===== src/rtl/burst_write_ctrl_pkg.sv =====
// Shared definitions for the burst write controller: FSM states and datapath widths.
package burst_write_ctrl_pkg;

  localparam int unsigned DATA_W_DEF = 32;
  localparam int unsigned ADDR_W     = 3;
  localparam int unsigned LEN_W      = 3;

  typedef enum logic [1:0] {
    IDLE  = 2'd0,
    WRITE = 2'd1,
    DONE  = 2'd2
  } state_e;

endpackage


===== src/rtl/burst_write_ctrl_addr_inc3.sv =====
// 3-bit address register: load takes priority over increment; increment wraps 7 -> 0.
module addr_inc3
  import burst_write_ctrl_pkg::*;
(
  input  logic              clk,
  input  logic              reset,
  input  logic              load_i,
  input  logic [ADDR_W-1:0] load_val_i,
  input  logic              inc_i,
  output logic [ADDR_W-1:0] val_o
);

  logic [ADDR_W-1:0] val_q, val_d;

  always_comb begin
    val_d = val_q;
    if (load_i) begin
      val_d = load_val_i;
    end else if (inc_i) begin
      val_d = val_q + ADDR_W'(1);
    end
  end

  always_ff @(posedge clk) begin
    if (reset) begin
      val_q <= '0;
    end else begin
      val_q <= val_d;
    end
  end

  assign val_o = val_q;

endmodule


===== src/rtl/burst_write_ctrl.sv =====
// Burst write controller: turns a (start address, length) request plus a stream of
// valid/ready data beats into one-cycle register write strobes at consecutive addresses.
module burst_write_ctrl
  import burst_write_ctrl_pkg::*;
#(
  parameter int unsigned DATA_W = DATA_W_DEF
) (
  input  logic              clk,
  input  logic              reset,
  input  logic              req,
  input  logic [ADDR_W-1:0] req_addr,
  input  logic [LEN_W-1:0]  req_len,
  input  logic              din_valid,
  input  logic [DATA_W-1:0] din,
  output logic              din_ready,
  output logic [ADDR_W-1:0] Addr,
  output logic              we,
  output logic [DATA_W-1:0] wdata,
  output logic              busy,
  output logic              done
);

  state_e            state_q, state_d;
  logic [LEN_W-1:0]  beats_left_q, beats_left_d;
  logic [ADDR_W-1:0] addr_q, addr_d;
  logic [DATA_W-1:0] wdata_q, wdata_d;
  logic              we_q, we_d;
  logic              done_q, done_d;
  logic              busy_q, busy_d;
  logic              addr_load, addr_inc;
  logic [ADDR_W-1:0] cur_addr;

  addr_inc3 u_cur_addr (
    .clk        (clk),
    .reset      (reset),
    .load_i     (addr_load),
    .load_val_i (req_addr),
    .inc_i      (addr_inc),
    .val_o      (cur_addr)
  );

  // Only WRITE accepts beats; decoded straight from the state register.
  assign din_ready = (state_q == WRITE);

  always_comb begin
    state_d      = state_q;
    beats_left_d = beats_left_q;
    addr_d       = addr_q;
    wdata_d      = wdata_q;
    we_d         = 1'b0;
    done_d       = 1'b0;
    addr_load    = 1'b0;
    addr_inc     = 1'b0;
    case (state_q)
      IDLE: begin
        if (req) begin
          addr_load    = 1'b1;
          beats_left_d = req_len;
          state_d      = WRITE;
        end
      end
      WRITE: begin
        if (din_valid && din_ready) begin
          we_d     = 1'b1;
          addr_d   = cur_addr;
          wdata_d  = din;
          addr_inc = 1'b1;
          if (beats_left_q == '0) begin
            done_d  = 1'b1;
            state_d = DONE;
          end else begin
            beats_left_d = beats_left_q - LEN_W'(1);
          end
        end
      end
      DONE:    state_d = IDLE;
      default: state_d = IDLE;
    endcase
    busy_d = (state_d != IDLE);
  end

  always_ff @(posedge clk) begin
    if (reset) begin
      state_q      <= IDLE;
      beats_left_q <= '0;
      addr_q       <= '0;
      wdata_q      <= '0;
      we_q         <= 1'b0;
      done_q       <= 1'b0;
      busy_q       <= 1'b0;
    end else begin
      state_q      <= state_d;
      beats_left_q <= beats_left_d;
      addr_q       <= addr_d;
      wdata_q      <= wdata_d;
      we_q         <= we_d;
      done_q       <= done_d;
      busy_q       <= busy_d;
    end
  end

  assign Addr  = addr_q;
  assign wdata = wdata_q;
  assign we    = we_q;
  assign done  = done_q;
  assign busy  = busy_q;

endmodule

===== config.mk =====
export PLATFORM = ihp-sg13g2
export DESIGN_NAME = burst_write_ctrl
export DESIGN_NICKNAME = d
export VERILOG_FILES = /design/src/rtl/burst_write_ctrl_pkg.sv /design/src/rtl/burst_write_ctrl_addr_inc3.sv /design/src/rtl/burst_write_ctrl.sv
export SDC_FILE = /design/constraint.sdc
export NUM_CORES = 1
export LEC_CHECK = 0
export BUFFER_PORTS_ARGS = -buffer_cell sg13g2_buf_2
export CAP_MARGIN = 20
export CORE_MARGIN = 20
export CORE_UTILIZATION = 52
export CTS_BUF_LIST = sg13g2_buf_8
export CTS_CLUSTER_DIAMETER = 200
export DETAILED_ROUTE_END_ITERATION = 10
export HOLD_SLACK_MARGIN = 0.03
export PLACE_DENSITY = 0.83
export SLEW_MARGIN = 20
export SYNTH_ARGS = -nofsm -noshare
export SYNTH_HDL_FRONTEND = slang
export SYNTH_SLANG_ARGS = --single-unit

===== constraint.sdc =====
create_clock -name clk -period 1 [get_ports clk]
set_input_delay 0.1 -clock clk [delete_from_list [all_inputs] [get_ports clk]]
set_output_delay 0.1 -clock clk [all_outputs]
set_load 0.1 [all_outputs]

==> qor.csv <==
stage;metric;value;unit
pwr;cellPowerDensity;838.2;nW/um^2
finish;register_area;2255;um^2
worst_setup_path;cp_max_fo;8;
clock_network;cts_buffers;9;
synth;synth_area_per_cell;17.87;um^2
min_path;min_from;req_addr[1];
timing;slew_violations;0;
routing;ant_nets;0;
finish;fillers;354;
placement;port_buffers;80;
routing;drt_iter0_markers;104;
global_route;grt_max_degree;9;
worst_setup_path;start_kind;flop;
finish;layout_commonest_cell;buf_2;
job;cap_violations;0;
clock_network;cts_root_buf;buf_8;
finish;num-nets-final;411;
global_route;grt_usage;0.07098;
worst_setup_path;worstSetupEndpointType;flop;
global_route;first_global_vias;1923;
floorplanning;ios;81;
synth;synth.top_cells.by_area;dfrbpq_1, nand2_1, a21oi_1, nand2_2, buf_16;
synth;synth_top_area_frac;0.5679;
timing;fin_crit;0.9379;ns
pwr;vdd_drop_max;11.36;mV
global_route;grt_pass1_wl;12730;um
clock_network;cts_hold_buf;0;
timing;fanout_violations;0;
synth;syn-instance-count;222;
worst_setup_path;reg2reg_setup_slack;0.06;ns
floorplanning;die_w;127.4;um
routing;routed_wl;8115;um
worst_setup_path;crit_start;state_q[1]$_SDFF_PP0_;
routing;wl_metal3;3336;um
timing;tightestPinTransition;0.2260;ns
synth;synth_largest_area_cell;dfrbpq_1;
floorplanning;start_util;0.5492;
timing;hold_viol;0;
routing;vias;1830;
finish;mostFrequentLayoutCells;buf_2, nand2_1, tiehi, dfrbpq_1, a21oi_1;
synth;yosysSeqAreaShare;0.5679;
worst_setup_path;reg2regPathDepth;7;
finish;final_cell_count_no_fill;369;
routing;wire_per_inst;21.99;um
routing;wl_metal4;137;um
worst_setup_path;crit_required;1.03;ns
finish;drive_above_1_share;0.3415;
floorplanning;fp-row-count;22;
worst_setup_path;arrival;0.97;ns
placement;hpwl;6547;um
synth;ys_dominant_reg_cell;dfrbpq_1;
finish;area_delta_synth_final;32.60;%
min_path;hp-class;in -> reg;
worst_setup_path;r2r-start;state_q[1]$_SDFF_PP0_;
routing;drtPass1Iterations;4;
routing;wl_metal2;4641;um
worst_setup_path;r2r-end;wdata[4]$_SDFFE_PP0P_;
floorplanning;nWellTaps;0;
min_path;hold_depth;3;
finish;n_antenna_cell;0;
placement;routabilityCongestion;0.5267;
synth;netlist_area;3968;um^2
floorplanning;die-area;16220;um^2
min_path;holdPathEnd;u_cur_addr.val_o[1]$_SDFFE_PP0P_;
clock_network;clkTransAtPathRegs;0.03;ns
routing;viasPerCell;4.959;
placement;dpl.cell_count;355;
floorplanning;core;7225;um^2
synth;ys_seq_elements;46;
timing;maxSlewHeadroom;0.9099;
global_route;antenna_found_initial;0;
timing;rsz0062_at_grt;false;
pwr;power;4.411;mW
pwr;power.leakage;151.3;nW
worst_setup_path;worst-setup-path-type;reg -> reg;
clock_network;clock_path_buffers;2;
global_route;gr-total-overflow;0;
routing;route.detailed.drc;0;
clock_network;cts_tree;built;
timing;clock_skew;0.001548;ns
synth;ys_warn_count;1;
floorplanning;floorplan.die.height;127.4;um
clock_network;clock_sinks;46;
finish;multiInputGateArea;1390;um^2
timing;setup_viol;0;
clock_network;cts_max_level;3;
status;outcome;finished, final reports clean;
synth;yosys.cell_types.count;32;
timing;fmax;1066;MHz
clock_network;clk_latency;0.17;ns
timing;layout_worst_path_cycle_share;0.9379;
timing;setup_tns;0;ns
critical path, stage by stage, from the launching register on:
cell and delay, ns:
dfrbpq_1 0.18, nand2b_2 0.15, inv_8 0.04, and2_2 0.11, buf_8 0.09, buf_8 0.08, nand2_1 0.07, a21oi_1 0.09
registers in the layout, indices dropped and copies added, names as in the netlist:
| name | cells |
|---|---|
| wdata | 32 |
| Addr | 3 |
| beats_left_q | 3 |
| u_cur_addr.val_o | 3 |
| state_q | 2 |
| busy | 1 |
| done | 1 |
| we | 1 |
metrics by stage:
stage	hold slack (ns)	area, um^2	setup WS [ns]	util
finish	0.09538	5262	0.06210	0.7283
detailed placement	0.2662	4997	0.02031	0.6916
CTS	0.08483	5220	0.008676	0.7225
floorplan	0.1988	4306	0.005787	-
global route	0.08739	5262	0.007668	0.7283
global placement	0.2623	4997	0.06709	0.6916
synthesized netlist by cell type (3+ instances only):
cell / n
a21oi_1: 38
buf_16: 3
inv_1: 6
nand2_2: 15
nor2_1: 4
nand2_1: 59
dfrbpq_1: 46
and3_1: 3
nor3_1: 3
nand2b_1: 3
o21ai_1: 5
nor2b_1: 5
buf_4: 4
buf_1: 4
kinds of logic after synthesis:
family,share of synthesized area
DFF,0.5679
muxes,0.004573
and+or+nand+nor,0.2227
other,0.001829
xor gates and xnor gates,0.003658
AOI/OAI and AO/OA,0.1189
buffers and inverters,0.08048
report_power, final:
group / total [mW] / switching, mW / internal [mW]
sequential: 2.66 / 0.0394 / 2.62
combinational: 0.639 / 0.440 / 0.199
clock: 1.12 / 0.449 / 0.667
total: 4.41 / 0.929 / 3.48
how the worst max path moves through the flow:
stage / end / slack [ns] / cells after the start
floorplan: Addr[0]$_SDFFE_PP0P_ / 0.006 / 7
CTS: wdata[4]$_SDFFE_PP0P_ / 0.009 / 6
finish: wdata[4]$_SDFFE_PP0P_ / 0.06 / 7
global placement: wdata[3]$_SDFFE_PP0P_ / 0.07 / 6
detailed placement: wdata[14]$_SDFFE_PP0P_ / 0.02 / 6
global route: wdata[4]$_SDFFE_PP0P_ / 0.008 / 6
area by class of cell:
type	instances	share of cell area
Sequential cell	46	0.4286
Multi-Input combinational cell	154	0.2641
Timing Repair Buffer	105	0.1917
Tie cell	46	0.06345
Clock buffer	9	0.04034
Inverter	7	0.009655
Clock inverter	2	0.002069
routing by layer:
metal / global-route usage / vias up / part of all wire
Metal1: - / 1013 / -
Metal2: 0.1942 / 779 / 0.57
Metal3: 0.1014 / 38 / 0.41
Metal4: 0 / 0 / 0.017
Metal5: 0 / - / 0
what timing repair did:
action / in CTS / in global routing
endpoints found under the setup margin: 0 / 37
setup buffers: 0 / 3
gates resized for setup: 0 / 7
Power figures use the tool's default switching activity.
